<file path="config.mk">
export PLATFORM = asap7
export DESIGN_NAME = custom_switches
export DESIGN_NICKNAME = d
export VERILOG_FILES = /design/src/rtl/custom_switches.sv
export SDC_FILE = /design/constraint.sdc
export NUM_CORES = 1
export LEC_CHECK = 0
export BUFFER_PORTS_ARGS = -buffer_cell BUFx2_ASAP7_75t_R
export CAP_MARGIN = 20
export CORE_ASPECT_RATIO = 0.8
export CORE_MARGIN = 1
export CORE_UTILIZATION = 60
export CORNER = WC
export CTS_CLUSTER_DIAMETER = 8
export CTS_CLUSTER_SIZE = 20
export DETAILED_ROUTE_END_ITERATION = 10
export HOLD_SLACK_MARGIN = 3.0
export PLACE_DENSITY = 0.9
export SYNTH_ARGS = -nofsm -noshare
export SYNTH_HDL_FRONTEND = slang
export SYNTH_SLANG_ARGS = --single-unit
</file>
<file path="constraint.sdc">
# times in ps, capacitances in fF
create_clock -name clk -period 2590 [get_ports clk]
set_input_delay 259 -clock clk [delete_from_list [all_inputs] [get_ports clk]]
set_output_delay 259 -clock clk [all_outputs]
set_load 3 [all_outputs]
</file>
<file path="src/rtl/custom_switches.sv">
// custom_switches: Avalon-MM slave that synchronizes and debounces board
// switches/buttons, latches debounced edges and raises a maskable level IRQ.
module custom_switches #(
    parameter int unsigned WIDTH      = 8,
    parameter int unsigned CNT_W      = 20,
    parameter int unsigned DEFAULT_DB = 50000
) (
    input  logic             clk,
    input  logic             reset,
    input  logic [1:0]       avs_address,
    input  logic             avs_read,
    input  logic             avs_write,
    input  logic [31:0]      avs_writedata,
    output logic [31:0]      avs_readdata,
    output logic             irq,
    input  logic [WIDTH-1:0] switches_in
);

    localparam logic [1:0] ADDR_DATA     = 2'd0;
    localparam logic [1:0] ADDR_EDGE     = 2'd1;
    localparam logic [1:0] ADDR_MASK     = 2'd2;
    localparam logic [1:0] ADDR_DEBOUNCE = 2'd3;

    logic [WIDTH-1:0] r_s1;
    logic [WIDTH-1:0] r_s2;
    logic [WIDTH-1:0] r_data;
    logic [WIDTH-1:0] r_edge;
    logic [WIDTH-1:0] r_mask;
    logic [CNT_W-1:0] r_thr;
    logic [CNT_W-1:0] r_cnt [WIDTH];

    logic [CNT_W-1:0] w_thr_m1;
    logic [WIDTH-1:0] w_done;
    logic [WIDTH-1:0] w_w1c;
    logic [31:0]      w_rd_mux;
    logic             w_unused;

    // Upper write-data bits beyond WIDTH/CNT_W are intentionally ignored.
    assign w_unused = ^avs_writedata;

    // Terminal count; a threshold of 0 is treated like 1.
    always_comb begin
        w_thr_m1 = '0;
        if (r_thr != '0) begin
            w_thr_m1 = r_thr - CNT_W'(1);
        end
    end

    // Per-bit: synchronized input has disagreed with DATA long enough to commit.
    always_comb begin
        w_done = '0;
        for (int i = 0; i < int'(WIDTH); i++) begin
            w_done[i] = (r_s2[i] != r_data[i]) && (r_cnt[i] >= w_thr_m1);
        end
    end

    // Write-1-to-clear mask for EDGE.
    always_comb begin
        w_w1c = '0;
        if (avs_write && (avs_address == ADDR_EDGE)) begin
            w_w1c = avs_writedata[WIDTH-1:0];
        end
    end

    // Register read mux, zero-extended to the bus width.
    always_comb begin
        w_rd_mux = '0;
        case (avs_address)
            ADDR_DATA:     w_rd_mux = 32'(r_data);
            ADDR_EDGE:     w_rd_mux = 32'(r_edge);
            ADDR_MASK:     w_rd_mux = 32'(r_mask);
            ADDR_DEBOUNCE: w_rd_mux = 32'(r_thr);
            default:       w_rd_mux = '0;
        endcase
    end

    // Two-flop synchronizer for the asynchronous pins.
    always_ff @(posedge clk or posedge reset) begin
        if (reset) begin
            r_s1 <= '0;
            r_s2 <= '0;
        end else begin
            r_s1 <= switches_in;
            r_s2 <= r_s1;
        end
    end

    // Per-bit debounce counters and debounced state.
    always_ff @(posedge clk or posedge reset) begin
        if (reset) begin
            r_data <= '0;
            for (int i = 0; i < int'(WIDTH); i++) begin
                r_cnt[i] <= '0;
            end
        end else begin
            r_data <= r_data ^ w_done;
            for (int i = 0; i < int'(WIDTH); i++) begin
                if ((r_s2[i] == r_data[i]) || w_done[i]) begin
                    r_cnt[i] <= '0;
                end else begin
                    r_cnt[i] <= r_cnt[i] + CNT_W'(1);
                end
            end
        end
    end

    // Edge capture; a new edge wins over a same-cycle clear.
    always_ff @(posedge clk or posedge reset) begin
        if (reset) begin
            r_edge <= '0;
        end else begin
            r_edge <= (r_edge & ~w_w1c) | w_done;
        end
    end

    // MASK and DEBOUNCE control registers.
    always_ff @(posedge clk or posedge reset) begin
        if (reset) begin
            r_mask <= '0;
            r_thr  <= CNT_W'(DEFAULT_DB);
        end else if (avs_write) begin
            if (avs_address == ADDR_MASK) begin
                r_mask <= avs_writedata[WIDTH-1:0];
            end
            if (avs_address == ADDR_DEBOUNCE) begin
                r_thr <= avs_writedata[CNT_W-1:0];
            end
        end
    end

    // Registered level interrupt.
    always_ff @(posedge clk or posedge reset) begin
        if (reset) begin
            irq <= 1'b0;
        end else begin
            irq <= |(r_edge & r_mask);
        end
    end

    // Fixed one-cycle read latency; data holds until the next read.
    always_ff @(posedge clk or posedge reset) begin
        if (reset) begin
            avs_readdata <= '0;
        end else if (avs_read) begin
            avs_readdata <= w_rd_mux;
        end
    end

endmodule

</file>
# [Word level (Yosys, flattened, before mapping)]
# Index checks and enable logic that the tools add are counted.
[totals] ff_bits=253 output_inout_bits=33
[op_classes] addsub=9 magnitude_cmp=8 eq_ne=19 n_mux=11 n_bitwise=5 n_reduce_logical=22
[ops] op="20-bit 2-to-1 mux" count=9
[ops] op="20-bit by 1-bit adder with 20-bit output (second input constant)" count=8
[ops] op="20-bit >= comparator" count=8
[ops] op="32-bit case mux with 4 select lines" count=1
[ops] op="20-bit nonzero test" count=1
[ops] op="20-bit by 1-bit subtractor with 20-bit output (second input constant)" count=1
[ops] op="8-bit bitwise AND" count=2
[ops] op="1-bit logical AND" count=9
[ops] op="1-bit == test" count=8
[ops] op="1-bit logical OR" count=8
[ops] op="8-bit 2-to-1 mux" count=1
[ops] op="1-bit != test" count=8
[ops] op="8-bit NOT" count=1
[ops] op="8-bit bitwise OR" count=1
[ops] op="8-bit OR reduction" count=1
[ops] op="8-bit bitwise XOR" count=1
[ops] op="2-bit == test (second input constant)" count=2
[ops] op="2-bit AND reduction" count=2
[ops] op="2-bit by 1-bit == test with 1-bit output (second input constant)" count=1
[ops] op="2-bit zero test" count=1

# [Depth between registers and ports, before layout]
# Gate-level depths: netlist of the first run.
[logic_depth] ltp_word=6 ltp_mapped=14 ltp_nobuf=9

# [Least setup slack after synthesis of the first run]
# OpenSTA, ideal clock, no wires.
[synth_path] path_type="register to register" startpoint="register r_cnt[24] (netlist bit)" endpoint="register r_cnt[39] (netlist bit)" arrival_ps=722.6 required_time_ps=2554.5 setup_slack_ps=1831.9 stages_incl_launch_ff=10 synth_period_minus_slack_ps=758.1 cell_sequence="DFFASRHQNx1 OR5x2 OR5x2 OR4x2 OR2x4 OR3x1 OR3x1 OR3x1 XOR2x2 AND3x1"
[synth_via] elab_chain_cells=4
[synth_lines] element="from (decl)" line_no="30" rtl="logic [CNT_W-1:0] r_cnt [WIDTH];"
[synth_lines] element="from (signal, indexed assignment)" line_no="101" rtl="r_cnt[i] <= r_cnt[i] + CNT_W'(1);"
[synth_lines] element="20-bit >= comparator" line_no="53" rtl="w_done[i] = (r_s2[i] != r_data[i]) && (r_cnt[i] >= w_thr_m1);"
[synth_lines] element="1-bit logical AND" line_no="53"
[synth_lines] element="1-bit logical OR" line_no="98" rtl="if ((r_s2[i] == r_data[i]) || w_done[i]) begin"
[synth_lines] element="20-bit 2-to-1 mux *" line_no="98"
# Mark *: on every way between the ends. The rest lies on a longest branch, timed or not.
# A chain may end at the register's enable or synchronous reset.

# [Final worst setup path of the first run]
[layout_path] startpoint="register r_thr[0]" endpoint="register r_cnt[65] (netlist bit)"
[layout_via] elab_chain_cells=6
[layout_lines] element="from (decl)" line_no="29" rtl="logic [CNT_W-1:0] r_thr;"
[layout_lines] element="from (signal assigned)" line_no="120" rtl="r_thr <= CNT_W'(DEFAULT_DB);"
[layout_lines] element="from (signal assigned)" line_no="126" rtl="r_thr <= avs_writedata[CNT_W-1:0];"
[layout_lines] element="20-bit by 1-bit subtractor with 20-bit output or 20-bit nonzero test (tied branches)" line_no="45, 44"
[layout_lines] element="20-bit 2-to-1 mux *" line_no="44" rtl="if (r_thr != '0) begin"
[layout_lines] element="20-bit >= comparator *" line_no="53"
[layout_lines] element="1-bit logical AND *" line_no="53"
[layout_lines] element="1-bit logical OR *" line_no="98"
[layout_lines] element="20-bit 2-to-1 mux *" line_no="98"
# Marks and branches as above.

==> results.md, run 1 <==
- Outcome: complete, no violations
- Final RePlAce weighted congestion: 0.608
- Worst IR drop on VDD: 0.415 mV
- Synth Register Bits: approximately 240
- Hold Fails Final Rpt: 0
- Async S/R FF share, synth: 100%
- Residual DRC: 0
- Die height: 19.9 um
- Antenna Violating Nets Remaining: 0
- H-tree depth: 1
- Port bufs: 54
- Fill count: 1890
- TNS Setup: 0 ps
- Clock Skews: 12.2 ps
- Fmax achieved: slightly above 900 MHz
- Count of non-filler cells in the finished layout: 2027
- Placed cell count: 2002
- Worst Path Max Fanout: 22
- Rows: 66
- Nets: roughly 1900
- Area grow syn2layout: 7.25%
- Static Leakage: 2670 nW
- Drt pass-1 iters: 4
- M4 WL: about 900 um
- Power per cell area: 764 nW/um^2
- Postcts setup bufs: 0
- Initial DRC count: roughly 560
- Finished Cell Area: 259 sq um
- Sequential-to-total area share from yosys stat: 37.8%
- CP cell instances: AND4x2 > AND4x1 > NAND2x1 > OA211x2 > OR4x1 > OA221x2 > OA21x2 > AO21x1 > AND2x2
- Total congestion overflow: 0
- I/O pin total: ~80
- Initial core utilization: 60.6%
- Share of post-route cells with drive strength above 1: roughly 30%
- Synth area leader: DFFASRHQNx1
- Die ar.: 487 sq um
- Top cells by area, synth: DFFASRHQNx1 38%, XNOR2x2 4.6%, NAND2x1 4.3%
- Antenna Cells: 0
- Final Routed Wirelength: 5300 um
- Biggest cell delay along the critical path: 179 ps
- Routed length per instance: ~2.6 um
- Worst Tran Pin Value: 276 ps
- Crit start category: flop
- Power, Total: between 0.15 and 0.2 mW
- Max cap viols: 0
- PostCTS Resize Cnt: 0
- Top-area cell type share of the netlist area: 37.8%
- Worst rel slew slack: 13.6%
- Placed inst area: 253 sq um
- Gr usage total: approximately 13%
- Mapped cell area: 241 sq um
- Vias in the first global route: around 16000
- CTS buffer count: 17
- Hold Crit Class: flop to flop
- Core footprint: between 300 and 400 sq um
- Setup Viol. Count Final: 0
- RSZ-0062 raised after global routing: no
- Worst skew pair latency: 125 ps
- Mapped Cells: 1663
- M2 wire length: 1710 um
- First-pass GRT wire length: 8160 um
- Netlist cell types: between 50 and 60
- Top FF cell, synth: DFFASRHQNx1
- Die span in x: about 24 um
- Yosys warning count: 1
- Max stage delay cell, worst path: DFFASRHQNx1
- Fin crit share: 41.9%
- CTS tree: done
- TritonCTS Sinks: 241
- Crit path DAT: 1193 ps
- CP delay by family, top: simple AND/OR/NAND/NOR gates
- CP Buf/Inv Count: 0
- CP required: between 2000 and 3000 ps
- Largest net degree at the start of global routing: 82
- Hold buffers post-CTS: 0
- Clock Path Buffers: 3
- WL M3: 2580 um
- Reg clk slew, reported paths: 23 ps
- Final min period: 1086 ps
- Commonest cells in the netlist: 241 x DFFASRHQNx1, 118 x NAND2x1, 105 x INVx1
- Root Driver: BUFx8
- Vias: ~18000
- Fin. max-slew vios: 0
- Drt via density: approximately 9
- Detailed-placement wirelength estimate: around 3900 um
- WS Path Type: flop to flop
- Most frequent cell after synthesis: DFFASRHQNx1
- Mean post-synth cell area: 0.145 sq um
- Critical Path Sink Type: flop
placed cells by master, fill, tap and decap left out, drive strengths merged, types with 24 or more instances in the layout:
cell type  synthesis  routed
OAI22             28      28
AND4              55      55
NAND2            118     118
AO21              77      77
AND2              83      83
OA21              80      80
BUF              110      87
DFFASRHQN        241     241
TIEHI              1     241
XOR2              58      58
AND5              36      36
INV              106     109
OR2               47      47
OAI21             80      80
NOR2              24      24
AND3             108     108
XNOR2             71      71
OR3               84      84
flip-flops by register name, summed over array words and instances, names as in the netlist:
name,cells
r_mask,8
r_thr,20
irq,1
r_cnt,160
r_edge,8
avs_readdata,20
r_data,8
r_s2,8
r_s1,8
kinds of logic (layout without fill, tap and decap cells):
group           Yosys count  in the layout  synth area share [%]
other cells               2            253                0.0362
compound gates          442            442                  22.5
simple gates            615            615                  24.6
buf+inv                 216            197                  5.50
flops                   241            241                  37.8
xor+xnor                129            129                  8.58
fa+ha+maj                18             18                 0.978
power breakdown:
group,internal (mW),switching (mW),leakage (nW)
Clock,0.0369,0.0316,130
Sequential,0.0627,0.00844,488
Combinational,0.0256,0.0298,2050
worst reg2reg max path, delay by kind of cell, from the launching register on:
kind | cells | stage delay [ps]
flops | 1 | 179
compound gates | 4 | 327
simple gates | 5 | 566
stage by stage:
step                setup slack, ps  util [%]  hold slack, ps
finish                         1504      65.0            67.1
global route                   1492      65.0            69.4
CTS                            1536      65.0            68.0
detailed placement             1543      63.4            68.4
global placement               1548      63.4            68.0
floorplan                       856         -            67.2
final cells by class:
cell class                      instances  area [sq um]  area share, %
Clock buffer                           21          5.70           2.20
Clock inverter                          4         0.656          0.253
Inverter                              106          4.69           1.81
Multi-Input combinational cell       1204           137           52.8
Sequential cell                       241          91.4           35.3
Tap cell                              132          3.85           1.49
Tie cell                              253          11.1           4.27
Timing Repair Buffer                   66          4.90           1.89
final timing paths:
| kind | startpoint | cells after the start | endpoint | slack [ps] |
|---|---|---|---|---|
| max in group asynchronous | reset | 4 | r_thr[15]$_DFFE_PP1P_ | 1945 |
| worst max-delay path | r_thr[0]$_DFFE_PP0P_ | 9 | r_cnt[65]$_DFF_PP0_ | 1504 |
| worst min register to register | r_s1[5]$_DFF_PP0_ | 1 | r_s2[5]$_DFF_PP0_ | 67 |
| worst max register to register | r_thr[0]$_DFFE_PP0P_ | 9 | r_cnt[65]$_DFF_PP0_ | 1504 |
| min in group asynchronous | reset | 2 | r_s1[4]$_DFF_PP0_ | 174 |
| worst min-delay path | r_s1[5]$_DFF_PP0_ | 1 | r_s2[5]$_DFF_PP0_ | 67 |
layer usage:
layer  part of all wire (%)  global-route usage [%]
M2                       32                    30.8
M3                       49                    26.4
M4                       17                    4.12
M5                      1.8                    1.54
M6                     0.45                   0.442
M7                        0                       0
Note: power is estimated with default switching activity, not from simulation.
==> inputs of run 2 (changes only) <==
- clock period: 2590 -> 1080 ps (I/O delays scaled with it)
==> run 2 against run 1 <==
  * Via count rose by 0.63%
  * Critical endpoint is now r_cnt[28]$_DFF_PP0_
  * Sequential power up 140%
  * Critical path depth increased by 1
  * Highest routed layer unchanged
  * Register-to-register slack got worse by 1400 ps
  * Hold slack got worse by 60 ps
  * Worst setup slack got worse by 1400 ps
  * Critical path type unchanged
  * Final area grew 1.0%
==> results.md, run 2 (synthesized netlist as in run 1, its figures left out) <==
- Footprint of the multi-input gates: about 140 sq um
- Worst rel slew slack: 7.27%
- Final RePlAce weighted congestion: 0.607
- Top flop regs: r_cnt (160), avs_readdata (20), r_thr (20)
- Antenna Violating Nets Remaining: 0
- Reg clk slew, reported paths: 23 ps
- Drt pass-1 iters: 6
- Fin crit share: approximately nine tenths
- M4 WL: between 800 and 900 um
- Fin. max-slew vios: 0
- Worst skew pair latency: around 130 ps
- Power, Total: 0.484 mW
- Setup Viol. Count Final: 0
- Largest net degree at the start of global routing: 89
- Crit path DAT: 1042 ps
- Worst Tran Pin Value: 297 ps
- CP delay by family, top: simple AND/OR/NAND/NOR gates
- Final hold slack: 7.24 ps
- Residual DRC: 0
- CP Buf/Inv Count: 1
- Die span in x: roughly 24 um
- H-tree depth: 1
- Crit start category: flop
- Routed length per instance: 2.55 um
- Detailed-placement wirelength estimate: 3930 um
- Hold Fails Final Rpt: 0
- CP required: 1167 ps
- Max cap viols: 0
- Outcome: complete, no violations
- Die ar.: just under 500 sq um
- Biggest cell delay along the critical path: 141 ps
- Core footprint: 398 sq um
- Initial DRC count: 560
- Nets: 1958
- Critical Path Sink Type: flop
- Power per cell area: 1850 nW/um^2
- First-pass GRT wire length: 8120 um
- Total congestion overflow: 0
- PostCTS Resize Cnt: 0
- Final min period: 955 ps
- CP cell instances: AND4x2 > AND4x1 > NAND2x1 > BUFx2 > AO32x1 > NOR2x1 > AO32x1 > AO222x2 > AOI21x1 > AND4x2
- WS Path Type: flop to flop
- Max FFs per register: 160
- RSZ-0062 raised after global routing: no
- Worst Path Max Fanout: 22
- Static Leakage: roughly 2700 nW
- CTS tree: done
- WL M3: 2550 um
- Vias in the first global route: between 15000 and 20000
- Worst IR drop on VDD: slightly below 1 mV
- Port bufs: 54
- Fill count: 1876
- I/O pin total: ~80
- Placed inst area: 254 sq um
- Hold Crit Class: input pin to flop
- M2 wire length: between 1500 and 2000 um
- Final Routed Wirelength: 5240 um
- Initial core utilization: 60.6%
- Clock Skews: roughly 13 ps
- Max stage delay cell, worst path: DFFASRHQNx1
- Die height: 19.9 um
- Gr usage total: 12.8%
- Sequential cell area: 91.4 sq um
- TritonCTS Sinks: 241
- Share of post-route cells with drive strength above 1: ~30%
- Finished Cell Area: roughly 260 sq um
- CTS buffer count: 18
- Vias: 18014
- Most frequent cells in the layout: 241 x DFFASRHQNx1, 241 x TIEHIx1, 118 x NAND2x1
- Drt via density: ~9
- Rows: 66
- Area grow syn2layout: 8.33%
- TNS Setup: 0 ps
- Antenna Cells: 0
- Clock Path Buffers: 3
- Fmax achieved: 1050 MHz
- Top reg by flops: r_cnt
- Root Driver: BUFx8
==> run 2: stage by stage <==
step           setup slack, ps  cells  util (%)
5_1_grt                    114   2053      65.7
2_1_floorplan              233   1914         -
4_1_cts                    153   2053      65.7
3_5_place_dp               162   2016      63.7
3_3_place_gp               163   2016      63.7
6_report                   125   2053      65.7
==> run 2: final timing paths <==
check	cells past startpoint	to	start	slack (ps)
setup / recovery	10	r_cnt[28]$_DFF_PP0_	r_thr[3]$_DFFE_PP0P_	125
hold / removal	2	r_s1[3]$_DFF_PP0_	switches_in[3]	7
hold reg to reg	1	r_s2[1]$_DFF_PP0_	r_s1[1]$_DFF_PP0_	61
max in group asynchronous	3	r_thr[6]$_DFFE_PP1P_	reset	823
min in group asynchronous	2	r_s2[7]$_DFF_PP0_	reset	14
setup reg to reg	10	r_cnt[28]$_DFF_PP0_	r_thr[3]$_DFFE_PP0P_	125
==> run 2: final cells by class <==
class / instances / share of cell area [%]
Tap cell: 132 / 1.47
Tie cell: 253 / 4.23
Sequential cell: 241 / 34.9
Inverter: 106 / 1.81
Clock inverter: 7 / 0.479
Clock buffer: 22 / 2.30
Timing Repair Buffer: 88 / 2.51
Multi-Input combinational cell: 1204 / 52.3
==> run 2: where the power goes <==
| group | internal (mW) | leakage (nW) | switching [mW] | total [mW] |
|---|---|---|---|---|
| registers | 0.150 | 488 | 0.0179 | 0.169 |
| logic | 0.0626 | 2080 | 0.0745 | 0.139 |
| clock network | 0.0951 | 144 | 0.0804 | 0.176 |
==> run 2: layer usage <==
layer / up-vias / GRT usage (%) / part of all wire (%)
M1: 6295 / - / -
M4: 117 / 3.12 / 17
M3: 1662 / 26.2 / 49
M2: 9936 / 31.8 / 33
M6: 0 / 0 / 0.095
M5: 4 / 1.40 / 1.8
M7: - / 0 / 0
==> run 2: repair_timing <==
action | in CTS | in global routing
hold buffers | 8 | 0
hold endpoints to repair | 8 | 0
endpoints found under the setup margin | 0 | 0
setup buffers | 0 | 0
==> run 2: worst register-to-register path: cells and delay by family (launching register included) <==
family | cells | stage delay, ps
AND/OR/NAND/NOR | 5 | 387
AO/OA/AOI/OAI | 4 | 301
buffers and inverters | 1 | 88
flip-flops | 1 | 141
==> inputs of run 3 (changes only) <==
- REMOVE_ABC_BUFFERS: default -> 1
==> run 3 against run 2 <==
  * Critical path depth unchanged
  * Clock skew decreased by 0.86 ps
  * Final area decreased by 0.32%
  * Global-route usage increased by 0.14 points
  * Register-to-register slack improved by 4 ps
  * Utilization decreased by 0.21 points
  * Hold slack improved by 3.1 ps
  * Fmax increased by 0.39%
  * Critical path type unchanged
  * Total power decreased by 2.8%
  * Largest power group is now registers
  * Via count decreased by 0.54%
  * Cell count about the same
==> results.md, run 3 (synthesized netlist as in run 1, its figures left out) <==
- Die span in x: 24.4 um
- PostCTS Resize Cnt: 0
- Count of non-filler cells in the finished layout: 2052
- Die ar.: 487 sq um
- Crit path to: r_cnt[6]$_DFF_PP0_
- Power per cell area: 1800 nW/um^2
- First-pass GRT wire length: around 8100 um
- Top flop regs: r_cnt (160), avs_readdata (20), r_thr (20)
- Fmax achieved: 1050 MHz
- Vias: ~18000
- Net Sw Frac: between 30% and 40%
- Postcts setup bufs: 0
- Worst slack, placed: approximately 160 ps
- CTS buffer count: 17
- Logic pwr share: 29.7%
- Gr usage total: 13.0%
- Largest net degree at the start of global routing: 74
- Antenna Cells: 0
- Finished Cell Area: between 200 and 300 sq um
- Residual DRC: 0
- Final min period: about 950 ps
- Nets: around 2000
- WS Path Type: flop to flop
- Final hold slack: a little over 10 ps
- TritonCTS Sinks: 241
- Total congestion overflow: 0
- Port bufs: 54
- Drt via density: 8.73
- Crit path DAT: 1040 ps
- Critical hold path startpoint: switches_in[1]
- Clock Path Buffers: 3
- Worst Tran Pin Value: 295 ps
- CP cell instances: AND5x2 > AND5x1 > NAND2x1 > BUFx2 > AO21x1 > MAJx2 > OA21x2 > OA222x2 > AND4x1 > AND3x2
- Final Routed Wirelength: approximately 5300 um
- Clock Skews: about 12 ps
- Power, Total: 0.470 mW
- WL M3: 2570 um
- Root Driver: BUFx8
- Critical Path Sink Type: flop
- Rows: 66
- Static Leakage: around 2700 nW
- Cells on worst reg2reg path: 10
- Outcome: complete, no violations
- Worst r2r src: r_thr[2]$_DFFE_PP0P_
- Sequential power share: 35.9%
- R2r setup slk: 129 ps
- M2 wire length: 1630 um
- Clock power frac: between 30% and 40%
- TNS Setup: 0 ps
- Placed cell count: between 2000 and 2500
- Setup ws final: 129 ps
- Fin. max-slew vios: 0
- Vias in the first global route: about 16000
- Hold Path Stages: 2
- Max FFs per register: 160
- RSZ-0062 raised after global routing: no
- Worst skew pair latency: about 130 ps
- Final RePlAce weighted congestion: 0.616
- Crit start category: flop
- CTS tree: done
- Max stage delay cell, worst path: DFFASRHQNx1
- Top reg by flops: r_cnt
- Worst IR drop on VDD: 0.950 mV
- Hold Fails Final Rpt: 0
- CP startpoint: r_thr[2]$_DFFE_PP0P_
- Biggest cell delay along the critical path: 143 ps
- Setup Viol. Count Final: 0
- Placed inst area: 254 sq um
- P_sw: 0.168 mW
- Pint: 0.299 mW
- Fill count: about 1900
- Routed length per instance: around 2.6 um
- Hold Crit Class: input pin to flop
- Area grow syn2layout: 7.98%
- Max cap viols: 0
- H-tree depth: 1
- Core footprint: 398 sq um
- M4 WL: 975 um
- Antenna Violating Nets Remaining: 0
- Reg clk slew, reported paths: 23 ps
- Share of post-route cells with drive strength above 1: a little under a third
- Worst Path Max Fanout: 20
- Fin crit share: 88.1%
- Initial core utilization: 60.6%
- Detailed-placement wirelength estimate: slightly below 4000 um
- CP required: ~1200 ps
- Worst reg2reg endpoint: r_cnt[6]$_DFF_PP0_
- I/O pin total: 79
- Worst rel slew slack: between 7 and 8%
- Initial DRC count: 539
- Fin util: around 65%
- Drt pass-1 iters: 4
- Die height: around 20 um
- Most frequent cells in the layout: 241 x DFFASRHQNx1, 241 x TIEHIx1, 118 x NAND2x1
-- run 3: cell types whose count changed in the layout (fill, tap and decap cells not counted), sizes merged --
cell,previous run,this run
BUF,110,112
CKINVDC,2,0
INV,111,110
-- run 3: layout make-up --
class | instances | area, sq um | share of cell area [%]
clock buffer | 20 | 5.50 | 2.11
sequential | 241 | 91.4 | 35.0
timing repair buffer | 92 | 7.03 | 2.70
tie | 253 | 11.1 | 4.24
tap | 132 | 3.85 | 1.48
inverter | 106 | 4.69 | 1.80
multi-input combinational | 1204 | 137 | 52.4
clock inverter | 4 | 0.496 | 0.190
-- run 3: per-layer routing --
| layer | share of wire [%] | vias to the layer above | global-route usage (%) |
|---|---|---|---|
| M1 | - | 6297 | - |
| M2 | 31 | 9766 | 31.3 |
| M3 | 48 | 1701 | 25.9 |
| M4 | 18 | 148 | 4.26 |
| M5 | 2.4 | 4 | 2.00 |
| M6 | 0.019 | 0 | 0 |
| M7 | 0 | - | 0 |
-- run 3: power by group through the flow --
stage               sequential, mW  clock (mW)  combinational [mW]
CTS                          0.169       0.162               0.138
finish                       0.169       0.162               0.139
global placement             0.171           0               0.135
global route                 0.170       0.169               0.145
floorplan                    0.172           0               0.109
detailed placement           0.171           0               0.137
-- run 3: timing repair --
item	in CTS	in global routing
setup endpoints to repair	0	0
endpoints found under the hold margin	8	0
hold buffers	8	0
-- run 3: worst min path at each step --
stage,slack [ps],to
floorplan,67,r_s2[0]$_DFF_PP0_
global placement,67,r_s2[2]$_DFF_PP0_
detailed placement,69,r_s2[2]$_DFF_PP0_
CTS,8,r_s1[3]$_DFF_PP0_
global route,5,r_s1[3]$_DFF_PP0_
finish,10,r_s1[1]$_DFF_PP0_
-- run 3: critical path, delay by kind of cell (launching register included) --
family / cells / cell delay (ps)
AOI/OAI and AO/OA: 3 / 131
adders and majority gates: 1 / 35
buffers and inverters: 1 / 93
DFF: 1 / 143
and+or+nand+nor: 5 / 495
